[config.mk]
export PLATFORM = asap7
export DESIGN_NAME = excp_pc_seq_flat
export DESIGN_NICKNAME = d
export VERILOG_FILES = /design/src/rtl/excp_pc_seq_pkg.sv /design/src/rtl/excp_pc_seq_if.sv /design/src/rtl/excp_pc_seq.sv /design/src/flat_wrapper.sv
export SDC_FILE = /design/constraint.sdc
export NUM_CORES = 1
export LEC_CHECK = 0
export BUFFER_PORTS_ARGS = -buffer_cell BUFx2_ASAP7_75t_R
export CAP_MARGIN = 20
export CORE_MARGIN = 1.2
export CORE_UTILIZATION = 46
export CORNER = TC
export DETAILED_ROUTE_END_ITERATION = 16
export GPL_TIMING_DRIVEN = 1
export PLACE_DENSITY = 0.87
export SLEW_MARGIN = 20
export SYNTH_ARGS = -nofsm -noshare
export SYNTH_HDL_FRONTEND = slang
export SYNTH_SLANG_ARGS = --single-unit
[constraint.sdc]
# times in ps, capacitances in fF
create_clock -name clk -period 400 [get_ports clk]
set_input_delay 80 -clock clk [delete_from_list [all_inputs] [get_ports clk]]
set_output_delay 80 -clock clk [all_outputs]
set_load 5 [all_outputs]
[src/rtl/excp_pc_seq_pkg.sv]
// Shared encodings for the exception / PC-update sequencer.
// Latency: n/a (constants, types and a pure priority function only).
// Backpressure: n/a.
//
// Holds the PCSrc, JumpKind, cause and FSM state encodings, the default vector
// base address and the exception priority encoder used by excp_pc_seq.
package excp_pc_seq_pkg;

    // Next-PC source selection
    localparam logic [2:0] PCSRC_REGA       = 3'd0;
    localparam logic [2:0] PCSRC_ALURESULT  = 3'd1;
    localparam logic [2:0] PCSRC_INCONDJUMP = 3'd2;
    localparam logic [2:0] PCSRC_ALUOUT     = 3'd3;
    localparam logic [2:0] PCSRC_EPC        = 3'd4;
    localparam logic [2:0] PCSRC_EXCPCODE   = 3'd5;

    // PC update request kinds; 6 and 7 behave like JK_NONE
    localparam logic [2:0] JK_NONE   = 3'd0;
    localparam logic [2:0] JK_JR     = 3'd1;
    localparam logic [2:0] JK_SEQ    = 3'd2;
    localparam logic [2:0] JK_BRANCH = 3'd3;
    localparam logic [2:0] JK_JUMP   = 3'd4;
    localparam logic [2:0] JK_RTE    = 3'd5;

    // Exception causes; the value minus one is the offset into the vector table
    typedef logic [1:0] cause_t;
    localparam cause_t CAUSE_NONE     = 2'd0;
    localparam cause_t CAUSE_OPCODE   = 2'd1;
    localparam cause_t CAUSE_OVERFLOW = 2'd2;
    localparam cause_t CAUSE_DIV0     = 2'd3;

    localparam logic [31:0] VEC_BASE_DEFAULT    = 32'd253;
    localparam int unsigned TIMEOUT_CYC_DEFAULT = 16;

    // FSM state encoding
    typedef logic [1:0] fsm_state_t;
    localparam fsm_state_t ST_IDLE      = 2'd0;
    localparam fsm_state_t ST_SAVE_EPC  = 2'd1;
    localparam fsm_state_t ST_FETCH_VEC = 2'd2;
    localparam fsm_state_t ST_LOAD_PC   = 2'd3;

    // Priority: InvalidOpcode > Overflow > DivByZero
    function automatic cause_t excp_cause(input logic inv, input logic ovf, input logic dz);
        cause_t c;
        if (inv)      c = CAUSE_OPCODE;
        else if (ovf) c = CAUSE_OVERFLOW;
        else if (dz)  c = CAUSE_DIV0;
        else          c = CAUSE_NONE;
        return c;
    endfunction

endpackage

[src/rtl/excp_pc_seq_if.sv]
// Bundle of request, memory and strobe signals around the PC sequencer.
// Latency: n/a (wiring only).
// Backpressure: MemAck is the only flow control; the sequencer waits on it.
//
// master: the surrounding datapath/controller (drives requests and memory data)
// slave : excp_pc_seq (drives PC selection, strobes and status)
interface excp_pc_seq_if;
    logic [2:0]  JumpKind;
    logic        BranchTaken;
    logic        InvalidOpcode;
    logic        Overflow;
    logic        DivByZero;
    logic [7:0]  MemData;
    logic        MemAck;

    logic [2:0]  PCSrc;
    logic        PCWrite;
    logic        EPCWrite;
    logic        MemRead;
    logic [31:0] ExcpAddr;
    logic [31:0] ExcpCode;
    logic        Busy;
    logic [1:0]  ExcpCause;
    logic        ExcpErr;

    modport master (
        output JumpKind, BranchTaken, InvalidOpcode, Overflow, DivByZero, MemData, MemAck,
        input  PCSrc, PCWrite, EPCWrite, MemRead, ExcpAddr, ExcpCode, Busy, ExcpCause, ExcpErr
    );

    modport slave (
        input  JumpKind, BranchTaken, InvalidOpcode, Overflow, DivByZero, MemData, MemAck,
        output PCSrc, PCWrite, EPCWrite, MemRead, ExcpAddr, ExcpCode, Busy, ExcpCause, ExcpErr
    );
endinterface

[src/rtl/excp_pc_seq.sv]
// PC-source selector with an exception entry sequence (save EPC, fetch vector, load PC).
// Latency: jumps are combinational in IDLE; exception-to-PC-load is 3 cycles plus MemAck wait.
// Backpressure: stalls in FETCH_VEC until MemAck; requests arriving while Busy are ignored.
//
// Ports: clk, reset_n (async active-low); bus (excp_pc_seq_if.slave):
//   in : JumpKind[2:0], BranchTaken, InvalidOpcode, Overflow, DivByZero, MemData[7:0], MemAck
//   out: PCSrc[2:0], PCWrite, EPCWrite, MemRead, ExcpAddr[31:0], ExcpCode[31:0], Busy,
//        ExcpCause[1:0], ExcpErr
// Optional: define EXCP_TIMEOUT_EN to abandon FETCH_VEC after TIMEOUT_CYC cycles without
// MemAck and raise the sticky ExcpErr flag. Undefined, FETCH_VEC waits forever.
module excp_pc_seq
    import excp_pc_seq_pkg::*;
#(
    parameter logic [31:0] VEC_BASE    = VEC_BASE_DEFAULT,
    parameter int unsigned TIMEOUT_CYC = TIMEOUT_CYC_DEFAULT
) (
    input  logic         clk,
    input  logic         reset_n,
    excp_pc_seq_if.slave bus
);

    // A zero timeout would make the wait limit meaningless.
    if (TIMEOUT_CYC == 0) begin : g_bad_timeout
        $error("excp_pc_seq: TIMEOUT_CYC must be nonzero");
    end

    fsm_state_t state_q;
    fsm_state_t state_d;
    cause_t     cause_q;
    logic [7:0] code_q;
    logic [2:0] pcsrc_q;

    logic [2:0]  pcsrc;
    logic        pcwrite;
    logic        epcwrite;
    logic        memread;
    logic [31:0] excp_addr;
    logic        accept;
    logic        any_excp;
    logic        timeout_hit;

    assign any_excp = bus.InvalidOpcode | bus.Overflow | bus.DivByZero;

`ifdef EXCP_TIMEOUT_EN
    // Counts cycles spent in FETCH_VEC; cleared in every other state.
    localparam int TO_W = (TIMEOUT_CYC > 1) ? $clog2(TIMEOUT_CYC) : 1;

    logic [TO_W-1:0] to_cnt_q;
    logic            err_q;

    assign timeout_hit = (to_cnt_q == TO_W'(TIMEOUT_CYC - 1));

    always_ff @(posedge clk or negedge reset_n) begin
        if (!reset_n) begin
            to_cnt_q <= '0;
            err_q    <= 1'b0;
        end else begin
            if (state_q == ST_FETCH_VEC) begin
                to_cnt_q <= to_cnt_q + TO_W'(1);
            end else begin
                to_cnt_q <= '0;
            end
            if (state_q == ST_FETCH_VEC && !bus.MemAck && timeout_hit) begin
                err_q <= 1'b1;
            end
        end
    end

    assign bus.ExcpErr = err_q;
`else
    assign timeout_hit = 1'b0;
    assign bus.ExcpErr = 1'b0;
`endif

    always_comb begin
        state_d   = state_q;
        pcsrc     = pcsrc_q;   // unselected cycles keep the last driven selection
        pcwrite   = 1'b0;
        epcwrite  = 1'b0;
        memread   = 1'b0;
        excp_addr = 32'd0;
        accept    = 1'b0;

        case (state_q)
            ST_IDLE: begin
                if (any_excp) begin
                    // Exception beats any jump requested in the same cycle
                    accept  = 1'b1;
                    state_d = ST_SAVE_EPC;
                end else begin
                    case (bus.JumpKind)
                        JK_JR: begin
                            pcsrc   = PCSRC_REGA;
                            pcwrite = 1'b1;
                        end
                        JK_SEQ: begin
                            pcsrc   = PCSRC_ALURESULT;
                            pcwrite = 1'b1;
                        end
                        JK_BRANCH: begin
                            pcsrc   = PCSRC_ALUOUT;
                            pcwrite = bus.BranchTaken;
                        end
                        JK_JUMP: begin
                            pcsrc   = PCSRC_INCONDJUMP;
                            pcwrite = 1'b1;
                        end
                        JK_RTE: begin
                            pcsrc   = PCSRC_EPC;
                            pcwrite = 1'b1;
                        end
                        default: ;
                    endcase
                end
            end

            ST_SAVE_EPC: begin
                epcwrite = 1'b1;
                state_d  = ST_FETCH_VEC;
            end

            ST_FETCH_VEC: begin
                memread   = 1'b1;
                excp_addr = VEC_BASE + 32'(cause_q) - 32'd1;
                if (bus.MemAck) begin
                    state_d = ST_LOAD_PC;
                end else if (timeout_hit) begin
                    state_d = ST_IDLE;
                end
            end

            ST_LOAD_PC: begin
                pcsrc   = PCSRC_EXCPCODE;
                pcwrite = 1'b1;
                state_d = ST_IDLE;
            end

            default: state_d = ST_IDLE;
        endcase
    end

    always_ff @(posedge clk or negedge reset_n) begin
        if (!reset_n) begin
            state_q <= ST_IDLE;
            cause_q <= CAUSE_NONE;
            code_q  <= 8'd0;
            pcsrc_q <= PCSRC_REGA;
        end else begin
            state_q <= state_d;
            pcsrc_q <= pcsrc;
            if (accept) begin
                cause_q <= excp_cause(bus.InvalidOpcode, bus.Overflow, bus.DivByZero);
            end
            if (state_q == ST_FETCH_VEC && bus.MemAck) begin
                code_q <= bus.MemData;
            end
        end
    end

    assign bus.PCSrc     = pcsrc;
    assign bus.PCWrite   = pcwrite;
    assign bus.EPCWrite  = epcwrite;
    assign bus.MemRead   = memread;
    assign bus.ExcpAddr  = excp_addr;
    assign bus.ExcpCode  = {24'd0, code_q};
    assign bus.Busy      = (state_q != ST_IDLE);
    assign bus.ExcpCause = cause_q;

endmodule

[src/flat_wrapper.sv]
// flat-port wrapper written by rule: the top's interface ports become plain ports
module excp_pc_seq_flat import excp_pc_seq_pkg::*;
#(
    parameter logic [31:0] VEC_BASE    = VEC_BASE_DEFAULT,
    parameter int unsigned TIMEOUT_CYC = TIMEOUT_CYC_DEFAULT
)
  (clk, reset_n, bus_JumpKind, bus_BranchTaken, bus_InvalidOpcode, bus_Overflow, bus_DivByZero, bus_MemData, bus_MemAck, bus_PCSrc, bus_PCWrite, bus_EPCWrite, bus_MemRead, bus_ExcpAddr, bus_ExcpCode, bus_Busy, bus_ExcpCause, bus_ExcpErr);
  excp_pc_seq_if bus_i ();
  input  logic clk;
  input  logic reset_n;
  input wire logic [$bits(bus_i.JumpKind)-1:0] bus_JumpKind;
  input wire logic [$bits(bus_i.BranchTaken)-1:0] bus_BranchTaken;
  input wire logic [$bits(bus_i.InvalidOpcode)-1:0] bus_InvalidOpcode;
  input wire logic [$bits(bus_i.Overflow)-1:0] bus_Overflow;
  input wire logic [$bits(bus_i.DivByZero)-1:0] bus_DivByZero;
  input wire logic [$bits(bus_i.MemData)-1:0] bus_MemData;
  input wire logic [$bits(bus_i.MemAck)-1:0] bus_MemAck;
  output wire logic [$bits(bus_i.PCSrc)-1:0] bus_PCSrc;
  output wire logic [$bits(bus_i.PCWrite)-1:0] bus_PCWrite;
  output wire logic [$bits(bus_i.EPCWrite)-1:0] bus_EPCWrite;
  output wire logic [$bits(bus_i.MemRead)-1:0] bus_MemRead;
  output wire logic [$bits(bus_i.ExcpAddr)-1:0] bus_ExcpAddr;
  output wire logic [$bits(bus_i.ExcpCode)-1:0] bus_ExcpCode;
  output wire logic [$bits(bus_i.Busy)-1:0] bus_Busy;
  output wire logic [$bits(bus_i.ExcpCause)-1:0] bus_ExcpCause;
  output wire logic [$bits(bus_i.ExcpErr)-1:0] bus_ExcpErr;
  assign bus_i.JumpKind = bus_JumpKind;
  assign bus_i.BranchTaken = bus_BranchTaken;
  assign bus_i.InvalidOpcode = bus_InvalidOpcode;
  assign bus_i.Overflow = bus_Overflow;
  assign bus_i.DivByZero = bus_DivByZero;
  assign bus_i.MemData = bus_MemData;
  assign bus_i.MemAck = bus_MemAck;
  assign bus_PCSrc = bus_i.PCSrc;
  assign bus_PCWrite = bus_i.PCWrite;
  assign bus_EPCWrite = bus_i.EPCWrite;
  assign bus_MemRead = bus_i.MemRead;
  assign bus_ExcpAddr = bus_i.ExcpAddr;
  assign bus_ExcpCode = bus_i.ExcpCode;
  assign bus_Busy = bus_i.Busy;
  assign bus_ExcpCause = bus_i.ExcpCause;
  assign bus_ExcpErr = bus_i.ExcpErr;
  excp_pc_seq #(.VEC_BASE(VEC_BASE), .TIMEOUT_CYC(TIMEOUT_CYC)) u_core (.clk(clk), .reset_n(reset_n), .bus(bus_i));
endmodule
# --- Word level (Yosys, flattened, before mapping) ---
# Cells that the tools add are included.
totals:
  register_bits: 15
  output_inout_bits: 74
  word_cells: 40
classes:
  add_sub_neg: 2
  n_eq_ne: 10
  n_mux: 17
  bitwise_logic: 2
  n_reduce_logical: 5
ops:
  columns: ["op", "n"]
  rows:
  - ["$mux W32", 1]
  - ["$sub A32 B1 Y32 const B", 1]
  - ["$pmux W3 S5", 1]
  - ["$mux W2", 5]
  - ["$add A8 B2 Y9 const A", 1]
  - ["$pmux W2 S4", 1]
  - ["$eq A3 B2 Y1 const B", 2]
  - ["$eq A3 B3 Y1 const B", 2]
  - ["$pmux W3 S2", 1]
  - ["$mux W1", 5]
  - ["$eq A2 B2 Y1 const B", 2]
  - ["$pmux W1 S2", 2]
  - ["$reduce_or A4 Y1", 1]
  - ["$eq A3 B1 Y1 const B", 1]
  - ["$mux W3", 1]
  - ["$eq A2 B1 Y1 const B", 1]
  - ["$logic_not A2 Y1", 1]
  - ["$ne A2 B1 Y1 const B", 1]
  - ["$ne A2 B2 Y1 const B", 1]
  - ["$or A1 B1 Y1", 2]
  - ["$reduce_and A2 Y1", 1]
  - ["$reduce_bool A2 Y1", 1]
  - ["$logic_and A1 B1 Y1", 1]

# --- Longest topological paths before layout ---
# Gate-level depths: netlist (run 1).
depth:
  word_depth: 5
  depth_mapped: 6
  depth_no_buf: 5

# --- Worst setup path after synthesis (run 1) ---
# OpenSTA, ideal clock, no wires.
synth_timing:
  path_type: "register -> output"
  from: "register u_core.state_q[0]"
  to: "output bus_PCSrc[1]"
  arrival_time_ps: 214.9
  required_time_ps: 320.0
  path_slack_ps: 105.1
  stages_incl_launch_ff: 7
  path_buffers: 1
  path_cell_list: "DFFASRHQNx1 -> BUFx6f -> AND2x4 -> INVx5 -> AO21x1 -> OR3x1 -> AO32x1"
synth_between:
  elab_chain_cells: 2
  elab_cells_between_ends: 3
  cone_classes: "eq/ne (1); mux (1); reduce/logical (1)"
synth_rtl:
  columns: ["element", "line_no", "text"]
  rows:
  - ["start, declared", "excp_pc_seq.sv:27", "fsm_state_t state_q;"]
  - ["start signal, assigned", "excp_pc_seq.sv:149", "state_q <= state_d;"]
  - ["$eq A2 B2 Y1 or $logic_not A2 Y1 (tied branches)", "excp_pc_seq.sv:84", "case (state_q)"]
  - ["$pmux W3 S2 (*)", "excp_pc_seq.sv:84", null]
  - ["end, declared", "flat_wrapper.sv:18", "output wire logic [$bits(bus_i.PCSrc)-1:0] bus_PCSrc;"]
# Mark *: on every way between the ends. The rest lies on a longest branch, timed or not.

# --- Worst setup path after layout (run 1) ---
# Ends and elaborated chain as after synthesis.

==> results.tsv, run 1 <==
stage	metric	value	unit
die	Initial Util	0.485	
die	die width	8.30	um
route	via count	1139	
die	die height	8.30	um
power	VDD IR-drop max	8.69	mV
grt	All-Layer GR Usage	0.0566	
critical_path	Critical Path End Type	output pin	
cts	clk root buf	BUFx2	
power	Leak	10.8	nW
timing	slew margin rel.	0.544	
timing	Final Hold Viols	0	
synthesis	register area share after synthesis	0.355	
synthesis	post-synthesis compound-gate area fraction	0.144	
timing	skew final	3.51	ps
finish	Layout Nets	216	
critical_path	Max stage delay on crit path	91	ps
synthesis	Post-Syn Area	16.0	um2
cts	CTS tree	done	
synthesis	Synth cell types	20	
route	Post-Route WL	313	um
die	I/O Pins	92	
cts	Worst-Skew Late Latency	42	ps
cts	H-tree depth	1	
placement	IO buf count	42	
timing	final hold slack	37.3	ps
hold_path	Hold WC Path Type	in2async	
route	routed wire length per instance	1.31	um
grt	vias in the first global route	1171	
finish	number of diodes	0	
finish	Util after Layout	0.571	
synthesis	post-synthesis sequential element count	15	
timing	Final setup viols	0	
cts	clk sinks	15	
synthesis	Ys Warns	1	
grt	grt total ovfl	0	
synthesis	largest family of logic cells by synthesized area	buffers and inverters	
status	outcome	completed	
placement	DP Wirelength	277	um
grt	pin count of the biggest net entering global routing	18	
cts	postcts setup bufs	0	
route	drt via density	4.77	
critical_path	Worst path slowest cell	DFFASRHQNx1	
finish	commonest non-fill, non-tap cell in the layout	TIELOx1	
route	DR iter-0 viols	27	
synthesis	Post-Syn Area per Cell	0.109	um2
cts	clock-pin slew on the worst setup and hold paths	26	ps
critical_path	Worst Setup Path Type	reg2out	
job	# Max-Cap Violations	0	
synthesis	area share of xor/xnor cells in the synthesized design	0	
finish	Multi-input gate area	4.81	um2
cts	CTS Buf Count	3	
synthesis	Mapped Cells	147	
die	row count	21	
timing	min Tclk post-route	376	ps
critical_path	crit-path cells	AND2x4 > INVx5 > AO21x1 > OR3x1 > AO32x1 > BUFx2	
timing	RSZ-0062 raised after global routing	false	
power	cell area power density	16500	mW/mm2
synthesis	adder and majority gate portion of the synthesized area	0	
finish	share of cells above drive strength 1	0.259	
timing	Worst-Margin Slew	146	ps
route	drt drc	0	
cts	Clock Tree Buf Depth	2	
timing	Final period util	0.941	
finish	most frequent cells in the layout	49 x TIELOx1, 46 x BUFx2, 21 x INVx1	
timing	max frequency	2660	MHz
synthesis	simple-gate area share of the yosys netlist	0.157	
timing	setup total negative slack	0	ps
route	Routed Antenna Nets	0	
finish	Sequential Area	5.69	um2
cts	Resized Gates After CTS	0	
route	drt pass-1 iters	2	
critical_path	Worst Path Arrival	296	ps
die	Die Area	68.9	um2
timing	final worst slack	23.5	ps
cts	hold_buf cts	0	
synthesis	async set-reset flop share out of synthesis	1.00	
timing	max-slew violations	0	
placement	Inst Count DP	235	
grt	first-pass GRT wire length	485	um
critical_path	critical path startpoint category	flop	
placement	Final GP Congestion	0.492	
finish	number of fill cells in the layout	218	
finish	Non-Filler Instances	239	
placement	dpl ws	65.2	ps
synthesis	Synth Flop Type	DFFASRHQNx1	
finish	Layout area overhead	17.9	%
critical_path	CP required	320	ps
die	CORE AREA	33.1	um2
critical_path	CP max FO	8	
[sequential cells by signal, indices dropped and copies added (netlist names)]
signal and cells:
u_core.code_q 8, u_core.pcsrc_q 3, u_core.bus.ExcpCause 2, u_core.state_q 2
[layout make-up]
type / count / area share
clock buffer: 4 / 0.0154
inverter: 22 / 0.0540
multi-input combinational: 50 / 0.255
sequential: 15 / 0.301
tap: 42 / 0.0648
tie: 64 / 0.148
timing repair buffer: 42 / 0.162
[cell usage after synthesis (2+ instances only)]
cell	instances	area, um2
AOI21x1	2	0.233
AO32x1	3	0.350
AO21x1	11	0.962
OR2x2	3	0.262
NOR2x1	12	1.05
BUFx2	55	4.01
NAND2x1	2	0.175
BUFx6f	2	0.292
OAI21x1	4	0.467
OR3x1	6	0.525
AND3x1	4	0.350
DFFASRHQNx1	15	5.69
INVx1	21	0.919
[critical path, delay by kind of cell (launching register included)]
kind / cells / cell delay (ps)
AOI/OAI and AO/OA: 2 / 57
and+or+nand+nor: 2 / 65
DFF: 1 / 91
buffers and inverters: 2 / 38
[logic make-up after synthesis]
| kind of cell | Yosys count |
|---|---|
| buffers and inverters | 80 |
| other | 2 |
| AND/OR/NAND/NOR | 28 |
| AO/OA/AOI/OAI | 22 |
| flip-flops | 15 |
[stage by stage]
| stage | cell area (um2) | power (W) |
|---|---|---|
| finish | 18.9 | 0.000312 |
| global route | 18.9 | 0.000325 |
| CTS | 18.9 | 0.000314 |
| detailed placement | 18.6 | 0.000291 |
| global placement | 18.6 | 0.000290 |
| floorplan | 18.7 | 0.000264 |
[path summary, 6_finish.rpt]
kind / startpoint / endpoint / slack (ps) / cells after the start
worst max register to register: u_core.state_q[1] / u_core.code_q[2] / 139 / 4
max in group asynchronous: reset_n / u_core.code_q[4] / 343 / 1
worst max-delay path: u_core.state_q[0] / bus_PCSrc[1] / 24 / 6
min in group clk: bus_MemData[1] / u_core.code_q[1] / 54 / 2
worst min-delay path: reset_n / u_core.bus.ExcpCause[0] / 37 / 1
worst min register to register: u_core.bus.ExcpCause[0] / u_core.bus.ExcpCause[0] / 71 / 2
[metal layers]
layer / global-route usage / wire (um) / vias to the layer above
M6: 0 / 0 / 0
M3: 0.0943 / 119 / 117
M5: 0.0402 / 45 / 0
M1: - / - / 435
M4: 0.0574 / 56 / 52
M7: 0 / 0 / -
M2: 0.0948 / 92 / 535
[where the power goes]
group | internal [W] | switching (W) | total (W)
clock network | 0.0000102 | 0.0000133 | 0.0000235
logic | 0.0000676 | 0.000132 | 0.000199
registers | 0.0000719 | 0.0000174 | 0.0000893
Note: power is estimated with default switching activity, not from simulation.
==> inputs of run 2 (changes only) <==
- CTS_BUF_LIST: unset -> BUFx4_ASAP7_75t_R BUFx8_ASAP7_75t_R BUFx16f_ASAP7_75t_R
==> results.tsv, run 2 (synthesis gave the netlist of run 1 again) <==
stage	metric	value	unit
grt	grt total ovfl	0	
cts	clk root buf	BUFx4	
finish	Util after Layout	0.575	
grt	vias in the first global route	1171	
grt	All-Layer GR Usage	0.0566	
power	VDD IR-drop max	8.81	mV
hold_path	Hold WC Path Type	in2async	
die	Initial Util	0.485	
critical_path	Worst Setup Path Type	reg2out	
critical_path	worst r2r path cells	4	
placement	IO buf count	42	
finish	largest registers	u_core.code_q (8), u_core.pcsrc_q (3)	
finish	commonest non-fill, non-tap cell in the layout	TIELOx1	
die	row count	21	
critical_path	critical path startpoint category	flop	
timing	RSZ-0062 raised after global routing	false	
die	I/O Pins	92	
route	routed length on M4	56	um
route	drt via density	4.77	
cts	hold_buf cts	0	
cts	clock-pin slew on the worst setup and hold paths	18	ps
power	Leak	11.0	nW
cts	clk sinks	15	
critical_path	CP required	320	ps
route	Post-Route WL	313	um
cts	H-tree depth	1	
die	die width	8.30	um
cts	CTS tree	done	
critical_path	Worst Setup SP	u_core.state_q[0]	
route	routed wire length per instance	1.31	um
timing	Final setup viols	0	
finish	share of cells above drive strength 1	0.259	
route	via count	1139	
finish	Layout Nets	216	
timing	slew margin rel.	0.544	
cts	postcts setup bufs	0	
route	M2 wire length	92	um
critical_path	Worst Path Arrival	301	ps
route	M3 wire len	119	um
finish	most frequent cells in the layout	49 x TIELOx1, 42 x BUFx2, 21 x INVx1	
critical_path	Critical Path End Type	output pin	
timing	Final period util	0.952	
cts	Resized Gates After CTS	0	
power	Power Total	0.000320	W
timing	skew final	2.27	ps
die	die height	8.30	um
job	# Max-Cap Violations	0	
route	drt drc	0	
status	outcome	completed	
finish	Biggest register	u_core.code_q	
critical_path	reg2reg start	u_core.state_q[1]	
grt	first-pass GRT wire length	485	um
power	cell area power density	16800	mW/mm2
finish	number of diodes	0	
finish	Layout area overhead	18.7	%
die	CORE AREA	33.1	um2
cts	Clock Tree Buf Depth	2	
cts	Worst-Skew Late Latency	49	ps
finish	number of fill cells in the layout	218	
route	drt pass-1 iters	2	
timing	Final Hold Viols	0	
route	DR iter-0 viols	27	
finish	max reg flops	8	
timing	max frequency	2630	MHz
grt	pin count of the biggest net entering global routing	18	
route	Routed Antenna Nets	0	
die	Die Area	68.9	um2
cts	CTS Buf Count	3	
critical_path	CP max FO	8	
timing	min Tclk post-route	381	ps
placement	Final GP Congestion	0.492	
timing	setup total negative slack	0	ps
timing	Worst-Margin Slew	146	ps
placement	DP Wirelength	277	um
timing	max-slew violations	0	
## run 2: area by class of cell
| class | count | area [um2] | area share |
|---|---|---|---|
| sequential | 15 | 5.69 | 0.299 |
| multi-input combinational | 50 | 4.81 | 0.253 |
| inverter | 22 | 1.02 | 0.0537 |
| timing repair buffer | 42 | 3.06 | 0.161 |
| clock buffer | 4 | 0.408 | 0.0215 |
| tap | 42 | 1.22 | 0.0644 |
| tie | 64 | 2.80 | 0.147 |
## run 2: metal layers
metal / up-vias / share of wire / global-route usage
M1: 435 / - / -
M2: 535 / 0.29 / 0.0948
M3: 117 / 0.38 / 0.0943
M4: 52 / 0.18 / 0.0574
M5: 0 / 0.14 / 0.0402
M6: 0 / 0 / 0
M7: - / 0 / 0
## run 2: final timing paths
check | slack, ps | endpoint
worst min-delay path | 33 | u_core.bus.ExcpCause[0]
worst max register to register | 141 | u_core.code_q[2]
min in group clk | 50 | u_core.code_q[1]
worst min register to register | 72 | u_core.bus.ExcpCause[0]
worst max-delay path | 19 | bus_PCSrc[1]
max in group asynchronous | 349 | u_core.code_q[4]
## run 2: critical path, stage by stage (launching register included)
cell,delay (ps)
DFFASRHQNx1,89
AND2x4,36
INVx5,9
AO21x1,24
OR3x1,29
AO32x1,32
BUFx2,29
## run 2: through the flow
step                      setup WS, ps  cell area, um2  cells  hold slack [ps]
after CTS                         18.4            19.0    239             33.3
after floorplan                    105            18.7    209             58.8
final                             19.1            19.0    239             32.8
after global placement            68.5            18.6    235             72.3
after detailed placement          65.2            18.6    235             73.3
after global routing              9.46            19.0    239             33.2
## run 2: where the power goes
part / switching (W) / leakage (nW) / internal, W
Sequential: 0.0000174 / 2.65 / 0.0000721
Combinational: 0.000132 / 7.85 / 0.0000676
Clock: 0.0000133 / 0.477 / 0.0000179
